$ cat config.mk
export PLATFORM = ihp-sg13g2
export DESIGN_NAME = guess_engine_flat
export DESIGN_NICKNAME = d
export VERILOG_FILES = /design/src/rtl/guess_engine_if.sv /design/src/rtl/guess_engine.sv /design/src/flat_wrapper.sv
export SDC_FILE = /design/constraint.sdc
export NUM_CORES = 1
export LEC_CHECK = 0
export ABC_AREA = 1
export BUFFER_PORTS_ARGS = -buffer_cell sg13g2_buf_4
export CAP_MARGIN = 20
export CORE_MARGIN = 25
export CORE_UTILIZATION = 40
export CTS_CLUSTER_SIZE = 4
export DETAILED_ROUTE_END_ITERATION = 16
export PLACE_DENSITY = 0.58
export SLEW_MARGIN = 10
export SYNTH_ARGS = -nofsm -noshare
export SYNTH_HDL_FRONTEND = slang
export SYNTH_SLANG_ARGS = --single-unit
$ cat constraint.sdc
create_clock -name clk -period 4.25 [get_ports clk]
set_clock_uncertainty 0.15 [all_clocks]
set_input_delay 0.2125 -clock clk [delete_from_list [all_inputs] [get_ports clk]]
set_output_delay 0.2125 -clock clk [all_outputs]
set_load 0.02 [all_outputs]
$ cat src/rtl/guess_engine_if.sv
// Front-end inputs and feedback/score outputs of the mastermind codebreaker controller.
// slave is the engine side; master is the switch/button front end and display logic.
interface guess_engine_if #(
  parameter int SYM_W    = 3,
  parameter int CODE_LEN = 4,
  parameter int PTS_W    = 2,
  parameter int RND_W    = 2
);
  localparam int CNT_W = $clog2(CODE_LEN + 1);

  logic                      start;
  logic                      breaker_b;
  logic [SYM_W-1:0]          SW;
  logic                      enterA;
  logic                      enterB;
  logic [CODE_LEN*SYM_W-1:0] secret;
  logic [PTS_W-1:0]          init_ptA;
  logic [PTS_W-1:0]          init_ptB;
  logic [RND_W-1:0]          round_in;

  logic [CODE_LEN*SYM_W-1:0] guess;
  logic [CNT_W-1:0]          exact_cnt;
  logic [CNT_W-1:0]          partial_cnt;
  logic                      fb_valid;
  logic [2:0]                lives_left;
  logic [PTS_W-1:0]          pointsOfA;
  logic [PTS_W-1:0]          pointsOfB;
  logic [RND_W-1:0]          round_out;
  logic                      busy;
  logic                      round_done;
  logic                      swap_req;
  logic                      swap_to_b;

  modport master (
    output start, breaker_b, SW, enterA, enterB, secret, init_ptA, init_ptB, round_in,
    input  guess, exact_cnt, partial_cnt, fb_valid, lives_left, pointsOfA, pointsOfB,
           round_out, busy, round_done, swap_req, swap_to_b
  );

  modport slave (
    input  start, breaker_b, SW, enterA, enterB, secret, init_ptA, init_ptB, round_in,
    output guess, exact_cnt, partial_cnt, fb_valid, lives_left, pointsOfA, pointsOfB,
           round_out, busy, round_done, swap_req, swap_to_b
  );
endinterface

$ cat src/rtl/guess_engine.sv
// Mastermind codebreaker round controller: collects a guess, scores it, tracks lives and points.
// Last accepted enter -> SCORE next cycle; counts valid from the following cycle; display states last HOLD cycles.
module guess_engine #(
  parameter int SYM_W    = 3,
  parameter int CODE_LEN = 4,
  parameter int LIVES    = 3,
  parameter int HOLD     = 4,
  parameter int PTS_W    = 2,
  parameter int RND_W    = 2
) (
  input  logic          clk,
  input  logic          reset,
  guess_engine_if.slave bus
);
  localparam int CNT_W = $clog2(CODE_LEN + 1);
  localparam int TMR_W = (HOLD > 1) ? $clog2(HOLD) : 1;
  localparam int NSYM  = 1 << SYM_W;

  typedef enum logic [2:0] {IDLE, SHOW_LIVES, ENTRY, SCORE, FEEDBACK, WIN, LOSE} state_t;

  state_t              state, state_nxt;
  logic [TMR_W-1:0]    timer;
  logic [CNT_W-1:0]    sym_cnt;
  logic                breaker;
  logic                hold_done;
  logic                accept;
  logic [CODE_LEN-1:0] pos_match;
  logic [CNT_W-1:0]    exact_nxt, partial_nxt;
  logic [CNT_W-1:0]    sec_n, gue_n;

  function automatic logic [PTS_W-1:0] sat_inc(input logic [PTS_W-1:0] p);
    return (&p) ? p : p + 1'b1;
  endfunction

  assign hold_done = (timer == TMR_W'(HOLD - 1));
  assign accept    = (breaker ? bus.enterB : bus.enterA) && (bus.SW != '0);

  // Timer restarts whenever the state changes, so every hold state lasts exactly HOLD cycles.
  always_ff @(posedge clk or negedge reset) begin
    if (!reset) begin
      state <= IDLE;
      timer <= '0;
    end else begin
      state <= state_nxt;
      timer <= (state_nxt != state) ? '0 : timer + 1'b1;
    end
  end

  always_comb begin
    state_nxt = state;
    case (state)
      IDLE:       if (bus.start) state_nxt = SHOW_LIVES;
      SHOW_LIVES: if (hold_done) state_nxt = ENTRY;
      ENTRY:      if (accept && sym_cnt == CNT_W'(CODE_LEN - 1)) state_nxt = SCORE;
      SCORE:      state_nxt = (exact_nxt == CNT_W'(CODE_LEN)) ? WIN : FEEDBACK;
      FEEDBACK:   if (hold_done) state_nxt = (bus.lives_left == '0) ? LOSE : SHOW_LIVES;
      WIN, LOSE:  if (hold_done) state_nxt = IDLE;
      default:    state_nxt = IDLE;
    endcase
  end

  // Symbol value 0 is excluded from the partial count, so blank secret positions never score.
  always_comb begin
    pos_match   = '0;
    exact_nxt   = '0;
    partial_nxt = '0;
    sec_n       = '0;
    gue_n       = '0;
    for (int i = 0; i < CODE_LEN; i++) begin
      if (bus.guess[i*SYM_W +: SYM_W] == bus.secret[i*SYM_W +: SYM_W]) begin
        pos_match[i] = 1'b1;
        exact_nxt    = exact_nxt + CNT_W'(1);
      end
    end
    for (int v = 1; v < NSYM; v++) begin
      sec_n = '0;
      gue_n = '0;
      for (int i = 0; i < CODE_LEN; i++) begin
        if (!pos_match[i]) begin
          if (bus.secret[i*SYM_W +: SYM_W] == SYM_W'(v)) sec_n = sec_n + CNT_W'(1);
          if (bus.guess[i*SYM_W +: SYM_W]  == SYM_W'(v)) gue_n = gue_n + CNT_W'(1);
        end
      end
      partial_nxt = partial_nxt + ((sec_n < gue_n) ? sec_n : gue_n);
    end
  end

  always_ff @(posedge clk or negedge reset) begin
    if (!reset) begin
      bus.guess       <= '0;
      bus.exact_cnt   <= '0;
      bus.partial_cnt <= '0;
      bus.lives_left  <= '0;
      bus.pointsOfA   <= '0;
      bus.pointsOfB   <= '0;
      bus.round_out   <= '0;
      sym_cnt         <= '0;
      breaker         <= 1'b0;
    end else begin
      case (state)
        IDLE: begin
          bus.lives_left  <= 3'(LIVES);
          bus.pointsOfA   <= bus.init_ptA;
          bus.pointsOfB   <= bus.init_ptB;
          bus.round_out   <= bus.round_in;
          bus.guess       <= '0;
          bus.exact_cnt   <= '0;
          bus.partial_cnt <= '0;
          sym_cnt         <= '0;
          if (bus.start) breaker <= bus.breaker_b;
        end
        SHOW_LIVES: begin
          if (hold_done) begin
            bus.guess <= '0;
            sym_cnt   <= '0;
          end
        end
        ENTRY: begin
          if (accept) begin
            bus.guess <= {bus.guess[(CODE_LEN-1)*SYM_W-1:0], bus.SW};
            sym_cnt   <= sym_cnt + CNT_W'(1);
          end
        end
        SCORE: begin
          bus.exact_cnt   <= exact_nxt;
          bus.partial_cnt <= partial_nxt;
          if (exact_nxt != CNT_W'(CODE_LEN) && bus.lives_left != '0)
            bus.lives_left <= bus.lives_left - 3'd1;
        end
        WIN: begin
          if (timer == '0) begin
            if (breaker) bus.pointsOfB <= sat_inc(bus.pointsOfB);
            else         bus.pointsOfA <= sat_inc(bus.pointsOfA);
            bus.round_out <= bus.round_out + 1'b1;
          end
        end
        LOSE: begin
          if (timer == '0) begin
            if (breaker) bus.pointsOfA <= sat_inc(bus.pointsOfA);
            else         bus.pointsOfB <= sat_inc(bus.pointsOfB);
            bus.round_out <= bus.round_out + 1'b1;
          end
        end
        default: ;
      endcase
    end
  end

  assign bus.busy       = (state != IDLE);
  assign bus.fb_valid   = (state == FEEDBACK) || (state == WIN);
  assign bus.swap_req   = (state == WIN) || (state == LOSE);
  assign bus.swap_to_b  = bus.swap_req && breaker;
  assign bus.round_done = bus.swap_req && hold_done;
endmodule

$ cat src/flat_wrapper.sv
// flat-port wrapper written by rule: the top's interface ports become plain ports
module guess_engine_flat 
#(
  parameter int SYM_W    = 3,
  parameter int CODE_LEN = 4,
  parameter int LIVES    = 3,
  parameter int HOLD     = 4,
  parameter int PTS_W    = 2,
  parameter int RND_W    = 2
)
  (clk, reset, bus_start, bus_breaker_b, bus_SW, bus_enterA, bus_enterB, bus_secret, bus_init_ptA, bus_init_ptB, bus_round_in, bus_guess, bus_exact_cnt, bus_partial_cnt, bus_fb_valid, bus_lives_left, bus_pointsOfA, bus_pointsOfB, bus_round_out, bus_busy, bus_round_done, bus_swap_req, bus_swap_to_b);
  guess_engine_if #(.SYM_W(SYM_W), .CODE_LEN(CODE_LEN), .PTS_W(PTS_W), .RND_W(RND_W)) bus_i ();
  input  logic clk;
  input  logic reset;
  input wire logic [$bits(bus_i.start)-1:0] bus_start;
  input wire logic [$bits(bus_i.breaker_b)-1:0] bus_breaker_b;
  input wire logic [$bits(bus_i.SW)-1:0] bus_SW;
  input wire logic [$bits(bus_i.enterA)-1:0] bus_enterA;
  input wire logic [$bits(bus_i.enterB)-1:0] bus_enterB;
  input wire logic [$bits(bus_i.secret)-1:0] bus_secret;
  input wire logic [$bits(bus_i.init_ptA)-1:0] bus_init_ptA;
  input wire logic [$bits(bus_i.init_ptB)-1:0] bus_init_ptB;
  input wire logic [$bits(bus_i.round_in)-1:0] bus_round_in;
  output wire logic [$bits(bus_i.guess)-1:0] bus_guess;
  output wire logic [$bits(bus_i.exact_cnt)-1:0] bus_exact_cnt;
  output wire logic [$bits(bus_i.partial_cnt)-1:0] bus_partial_cnt;
  output wire logic [$bits(bus_i.fb_valid)-1:0] bus_fb_valid;
  output wire logic [$bits(bus_i.lives_left)-1:0] bus_lives_left;
  output wire logic [$bits(bus_i.pointsOfA)-1:0] bus_pointsOfA;
  output wire logic [$bits(bus_i.pointsOfB)-1:0] bus_pointsOfB;
  output wire logic [$bits(bus_i.round_out)-1:0] bus_round_out;
  output wire logic [$bits(bus_i.busy)-1:0] bus_busy;
  output wire logic [$bits(bus_i.round_done)-1:0] bus_round_done;
  output wire logic [$bits(bus_i.swap_req)-1:0] bus_swap_req;
  output wire logic [$bits(bus_i.swap_to_b)-1:0] bus_swap_to_b;
  assign bus_i.start = bus_start;
  assign bus_i.breaker_b = bus_breaker_b;
  assign bus_i.SW = bus_SW;
  assign bus_i.enterA = bus_enterA;
  assign bus_i.enterB = bus_enterB;
  assign bus_i.secret = bus_secret;
  assign bus_i.init_ptA = bus_init_ptA;
  assign bus_i.init_ptB = bus_init_ptB;
  assign bus_i.round_in = bus_round_in;
  assign bus_guess = bus_i.guess;
  assign bus_exact_cnt = bus_i.exact_cnt;
  assign bus_partial_cnt = bus_i.partial_cnt;
  assign bus_fb_valid = bus_i.fb_valid;
  assign bus_lives_left = bus_i.lives_left;
  assign bus_pointsOfA = bus_i.pointsOfA;
  assign bus_pointsOfB = bus_i.pointsOfB;
  assign bus_round_out = bus_i.round_out;
  assign bus_busy = bus_i.busy;
  assign bus_round_done = bus_i.round_done;
  assign bus_swap_req = bus_i.swap_req;
  assign bus_swap_to_b = bus_i.swap_to_b;
  guess_engine #(.SYM_W(SYM_W), .CODE_LEN(CODE_LEN), .LIVES(LIVES), .HOLD(HOLD), .PTS_W(PTS_W), .RND_W(RND_W)) u_core (.clk(clk), .reset(reset), .bus(bus_i));
endmodule
Word-level counts from Yosys, hierarchy flattened. Index checks and enable logic that the tools add are counted.

Register bits: 36. Output and inout bits: 32. Bits of input ports: 27.

$add $sub $neg: 57. Muxes and demuxes: 161. Order comparisons: 7. Equal/unequal tests: 81. Reduce and logical (&&, ||, !) cells: 26.

Operators by type and width (number): 3-bit two-way mux (117); 3-bit by 1-bit adder with 3-bit output (second input constant) (45); 3-bit == test (second input constant) (36); 3-bit by 2-bit == test with 1-bit output (second input constant) (19); 12-bit case mux with 3 select lines (1); 3-bit by 1-bit == test with 1-bit output (second input constant) (9); 12-bit two-way mux (2); 2-bit two-way mux (12); 3-bit less-than comparator (7); 1-bit two-way mux (21); 3-bit adder (6); 3-bit case mux with 2 select lines (3); 3-bit case mux with 6 select lines (1); 2-bit by 1-bit != test with 1-bit output (second input constant) (8); 3-bit nonzero test (5); 3-bit == test (4); 2-bit case mux with 3 select lines (2); 2-bit AND reduction (5); 5-bit AND reduction (2); 3-bit case mux with 3 select lines (1); 2-bit by 1-bit adder with 2-bit output (second input constant) (4); 3-bit zero test (2); 1-bit logical AND (5); 2-bit != test (second input constant) (2); 11 further kinds (13).

Longest topological paths before layout.
Word-level depth: 21. Mapped depth: 30. Gate-level depth less buffers: 28.

Worst setup path after synthesis. No wires, ideal clock.

Path type: reg-to-reg. Start: register, netlist name u_core.bus.guess[1]. End: register, netlist name u_core.bus.partial_cnt[2]. Clock period less this slack: 2.457 ns. Stages on the path, launching flop included: 26. Path buffers: 2. Data required time: 3.981 ns. Setup slack: 1.793 ns. Arrival: 2.187 ns. Cell sequence: dfrbpq_1 buf_4 xnor2_1 nand3_1 buf_8 nand2_1 nor2_2 nand2_2 nand2_1 xnor2_1 nand2_2 nand2_2 nand2_1 nor2_2 xnor2_1 xor2_1 nand2_1 nand3_1 nand3_1 nand3_1 nand2_1 nand2_2 nor2b_1 nand2_1 nand2_1 nand2_1.

Longest elaborated chain between the ends: 21. Elaborated cells on any way between the ends: 177.

RTL lines: 3-bit == test, or another cell as far along (RTL line guess_engine.sv:70) `if (bus.guess[i*SYM_W +: SYM_W] == bus.secret[i*SYM_W +: SYM_W]) begin`; 1-bit two-way mux, on equally long branches (RTL line guess_engine.sv:70, guess_engine.sv:81); 3-bit two-way mux (RTL line guess_engine.sv:79) `if (!pos_match[i]) begin`; 3-bit by 1-bit adder with 3-bit output, on equally long branches (RTL line guess_engine.sv:80, guess_engine.sv:81); 3-bit two-way mux, on equally long branches (RTL line guess_engine.sv:80, guess_engine.sv:81); 3-bit two-way mux (RTL line guess_engine.sv:79); 3-bit by 1-bit adder with 3-bit output, on equally long branches (RTL line guess_engine.sv:80, guess_engine.sv:81); 3-bit two-way mux, on equally long branches (RTL line guess_engine.sv:80, guess_engine.sv:81); 3-bit two-way mux (RTL line guess_engine.sv:79); 3-bit by 1-bit adder with 3-bit output, on equally long branches (RTL line guess_engine.sv:80, guess_engine.sv:81); 3-bit two-way mux, on equally long branches (RTL line guess_engine.sv:80, guess_engine.sv:81); 3-bit two-way mux (RTL line guess_engine.sv:79); 3-bit less-than comparator (RTL line guess_engine.sv:84) `partial_nxt = partial_nxt + ((sec_n < gue_n) ? sec_n : gue_n);`; 3-bit two-way mux (RTL line guess_engine.sv:84); 3-bit adder (5 in series) (RTL line guess_engine.sv:84); 3-bit adder * (RTL line guess_engine.sv:84); 3-bit case mux with 2 select lines * (RTL line guess_engine.sv:100) `case (state)`.

Mark *: on every way between the ends. The rest lies on a longest branch, timed or not. A chain may end at the register's enable or synchronous reset.

Worst setup path after layout.
Start: register, netlist name u_core.bus.guess[0]. End: register, netlist name u_core.bus.partial_cnt[2].

Longest elaborated chain between the ends: 21. Elaborated cells on any way between the ends: 177.

RTL lines (RTL line): 3-bit == test, or another cell as far along (guess_engine.sv:70); 1-bit two-way mux, on equally long branches (guess_engine.sv:70, guess_engine.sv:81); 3-bit two-way mux (guess_engine.sv:79); 3-bit by 1-bit adder with 3-bit output, on equally long branches (guess_engine.sv:80, guess_engine.sv:81); 3-bit two-way mux, on equally long branches (guess_engine.sv:80, guess_engine.sv:81); 3-bit two-way mux (guess_engine.sv:79); 3-bit by 1-bit adder with 3-bit output, on equally long branches (guess_engine.sv:80, guess_engine.sv:81); 3-bit two-way mux, on equally long branches (guess_engine.sv:80, guess_engine.sv:81); 3-bit two-way mux (guess_engine.sv:79); 3-bit by 1-bit adder with 3-bit output, on equally long branches (guess_engine.sv:80, guess_engine.sv:81); 3-bit two-way mux, on equally long branches (guess_engine.sv:80, guess_engine.sv:81); 3-bit two-way mux (guess_engine.sv:79); 3-bit less-than comparator (guess_engine.sv:84); 3-bit two-way mux (guess_engine.sv:84); 3-bit adder (5 in series) (guess_engine.sv:84); 3-bit adder * (guess_engine.sv:84); 3-bit case mux with 2 select lines * (guess_engine.sv:100).

Marked as above.

==> key figures <==
Critical path
  – Worst flop-to-flop path startpoint: u_core.bus.guess[0]
  – Worst endpoint data arrival time: 2.91 ns
  – Max Fanout on Critical Path: 8
  – Number of cells traversed by the worst register-to-register path: 19
  – Kind of start point of the critical path: flip-flop
  – Capturing element type of the critical path: flip-flop
  – Path type of the worst setup path: reg2reg
  – Data required time at the worst endpoint: 4.21 ns
  – First element of the critical path: u_core.bus.guess[0]

Placed design
  – HPWL after detailed placement: 13200 um
  – Worst slack at placement: 1.331 ns
  – RD Place Congestion: 0.4860
  – Number of port buffers: 58

Floorplanning
  – Effective utilization at floorplan: 41.38%
  – Number of tap cells added at floorplan: 0
  – Die Span X: 182.2 um
  – I/O pins: 59
  – Site row count: 34
  – Placeable core region: 0.01690 mm^2
  – Die Y: 182.2 um
  – Total Die Area: 0.03321 mm^2

CTS
  – CTS root buffer: sg13g2_buf_4
  – Post-CTS Hold Fix Bufs: 5
  – CTS max path bufs: 2
  – Clk Latency, worst-skew pair: 0.22 ns
  – Count of clock tree sinks: 36
  – Number of buffers inserted during clock tree synthesis: 9
  – Post-CTS clock slew at the launch and capture registers of the worst setup and hold paths: 0.04 ns
  – Post-CTS Repair Setup Buffers: 0
  – H-tree levels: 3
  – Clock tree from TritonCTS: built
  – Resize count post-CTS: 0

Detailed routing
  – Drt pass-1 iters: 4
  – Number of DRC violations after detailed-routing iteration 0: 167
  – Number of vias in the routed layout: 3865
  – Total DRC errors in the routed layout: 0
  – Routed wire length per instance: 22.97 um
  – DR vias/cell: 5.743
  – Total wire length after detailed routing: 15460 um
  – Number of routed nets with antenna violations: 0

STA
  – Tightest slew margin relative to the limit: 85.94%
  – Transition time at the pin with the least slew margin: 0.3525 ns
  – Setup repair after global routing missed its margin: false
  – Worst hold margin: 0.01690 ns
  – Total negative setup slack: 0 ns
  – Final-report setup violation count: 0
  – Ratio of final minimum period to clock period: 69.53%
  – Achievable frequency: 338.4 MHz
  – Final Hold Violating Endpoints: 0
  – Number of slew-limit violations in the final report: 0
  – Min cycle time layout: 2.955 ns
  – Number of max-fanout violations in the final report: 0
  – Slack of the critical path: 1.295 ns

Synth
  – Mapped Cells: 609
  – Unique masters post-synth: 31
  – Post-synth net total: 636
  – Netlist Area Pre-Place: 0.006995 mm^2
  – Post-Synthesis Mean Instance Area: 11.49 um^2
  – Flip-flop and latch count after synthesis: 36
  – Sequential element share of the synthesized area: 25.22%
  – Yosys synthesis warning count: 1

Worst hold path
  – Type of the most critical hold path: in2reg
  – Hold Crit Depth: 3
  – Startpoint of the tightest hold check path: bus_init_ptA[0]

Finish
  – Antenna diodes: 0
  – Total Nets Final: 698
  – Share of post-route cells with drive strength above 1: 14.12%
  – Growth of design area from synthesis to finish: 11.60%
  – Filler cells: 1114

Power and ir drop
  – Power density of the placed cells: 161.4 mW/mm^2
  – Leakage dissipation: 590.6 nW
  – IR Drop Worst-Case VDD: 5367 uV

Global routing
  – Number of global-route vias before repair: 3996
  – Wire length of the first global-routing pass: 25020 um
  – Total routing usage reported by global routing: 6.423%
  – Total overflow reported by the global router: 0
  – Maximum number of pins on one net before global-route repair: 9
  – Number of antenna violations at the first check in global routing: 0

Run
  – Max-cap violations: 0

Outcome
  – Result of the run: finished, final reports clean
logic make-up (layout without fill, tap and decap cells):
logic type                count (synthesis)  in the layout  synth area share [%]
AOI/OAI and AO/OA                        78             78                 10.99
xor gates and xnor gates                 57             57                 11.83
buffers and inverters                   100            164                 11.26
DFF                                      36             36                 25.22
and+or+nand+nor                         338            338                 40.70
layout by cell type, fill, tap and decap left out, types with 2 or more instances in the layout:
cell and count:
sg13g2_nand2_1 125, sg13g2_inv_1 80, sg13g2_buf_4 67, sg13g2_nor2_1 55
sg13g2_xnor2_1 45, sg13g2_nand3_1 41, sg13g2_dfrbpq_1 36, sg13g2_a21oi_1 33
sg13g2_nor3_1 33, sg13g2_o21ai_1 26, sg13g2_nand2b_1 21, sg13g2_nor2b_1 15
sg13g2_nand4_1 14, sg13g2_xor2_1 12, sg13g2_nand2_2 11, sg13g2_a22oi_1 9
sg13g2_buf_1 8, sg13g2_nor2_2 7, sg13g2_dlygate4sd3_1 7, sg13g2_a21o_1 5
sg13g2_nand3b_1 4, sg13g2_nor4_1 3, sg13g2_nor3_2 3, sg13g2_and2_1 3
sg13g2_a21oi_2 3, sg13g2_nor2b_2 2, sg13g2_a221oi_1 2
metrics by stage:
stage | area [um^2] | power (mW) | cells | utilization (%)
3_5_place_dp | 7539 | 1.099 | 653 | 44.60
3_3_place_gp | 7539 | 1.093 | 653 | 44.60
2_1_floorplan | 6995 | 0.9366 | 609 | -
6_report | 7806 | 1.260 | 673 | 46.18
4_1_cts | 7773 | 1.265 | 671 | 45.99
5_1_grt | 7806 | 1.344 | 673 | 46.18
path summary, 6_finish.rpt:
kind                                             end  slack (ns)
min reg2reg                          u_core.timer[0]        0.12
min in group asynchronous        u_core.bus.guess[8]        0.04
max                        u_core.bus.partial_cnt[2]        1.30
max reg2reg                u_core.bus.partial_cnt[2]        1.30
max in group asynchronous    u_core.bus.exact_cnt[0]        3.38
min                          u_core.bus.pointsOfA[0]        0.02
sequential cells by signal, indices dropped and copies added (netlist names):
name / count
u_core.breaker: 1
u_core.bus.partial_cnt: 3
u_core.bus.lives_left: 3
u_core.sym_cnt: 3
u_core.state: 3
u_core.bus.pointsOfB: 2
u_core.bus.guess: 12
u_core.bus.exact_cnt: 3
u_core.timer: 2
u_core.bus.pointsOfA: 2
u_core.bus.round_out: 2
synth_stat cells:
cell type        instances  area [um^2]
sg13g2_nor4_1            3        32.66
sg13g2_a21oi_2           3        43.55
sg13g2_a21oi_1          33        299.4
sg13g2_xor2_1           12        174.2
sg13g2_nand2b_1         21        190.5
sg13g2_nor2_1           55        399.2
sg13g2_inv_2             1        7.258
sg13g2_buf_1             6        43.55
sg13g2_nor2b_1          15        136.1
sg13g2_nand3b_1          4        50.80
sg13g2_buf_4             4        58.06
sg13g2_nand2_2          11        119.8
sg13g2_a22oi_1           9        97.64
sg13g2_buf_8            10        235.9
sg13g2_nand3_1          41        372.0
sg13g2_and2_1            3        27.22
sg13g2_inv_1            76        413.7
sg13g2_a221oi_1          2        29.03
sg13g2_nand4_1          14        152.4
sg13g2_xnor2_1          45        653.2
sg13g2_or2_1             1        9.072
sg13g2_a21o_1            5        63.50
sg13g2_dfrbpq_1         36         1764
sg13g2_nor3_2            3        48.99
sg13g2_nor3_1           33        299.4
sg13g2_inv_4             1        10.89
sg13g2_nor2_2            7        76.20
sg13g2_nor2b_2           2        25.40
sg13g2_nand2_1         125        907.2
sg13g2_o21ai_1          26        235.9
sg13g2_buf_2             2        18.14
critical path, cell delays in order, from the launching register on:
cell             delay [ns]
sg13g2_dfrbpq_1        0.30
sg13g2_xnor2_1         0.15
sg13g2_nand3_1         0.34
sg13g2_nand4_1         0.15
sg13g2_xnor2_1         0.17
sg13g2_xor2_1          0.20
sg13g2_nand3_1         0.13
sg13g2_a22oi_1         0.18
sg13g2_xnor2_1         0.17
sg13g2_xor2_1          0.14
sg13g2_nand3_1         0.17
sg13g2_nand2_2         0.08
sg13g2_nand2_2         0.06
sg13g2_nand3_1         0.06
sg13g2_nand2_1         0.07
sg13g2_nand2_2         0.05
sg13g2_nor2b_1         0.11
sg13g2_nand2_1         0.06
sg13g2_nand2_1         0.04
sg13g2_nand2_1         0.05
per-layer routing:
metal | global-route usage [%] | routed length, um
Metal2 | 16.05 | 8579
Metal3 | 10.27 | 6648
Metal4 | 0 | 230
Metal5 | 0 | 0
layout make-up:
class | instances | area, um^2 | area share [%]
Timing Repair Buffer | 73 | 1014 | 12.99
Sequential cell | 36 | 1764 | 22.59
Clock buffer | 9 | 130.6 | 1.674
Clock inverter | 4 | 21.77 | 0.2789
Inverter | 78 | 431.8 | 5.532
Multi-Input combinational cell | 473 | 4443 | 56.93
power by group:
group	internal (mW)	switching, mW
registers	0.564	0.0452
logic	0.189	0.298
clock network	0.0805	0.0828
(Power assumes the default switching activity.)
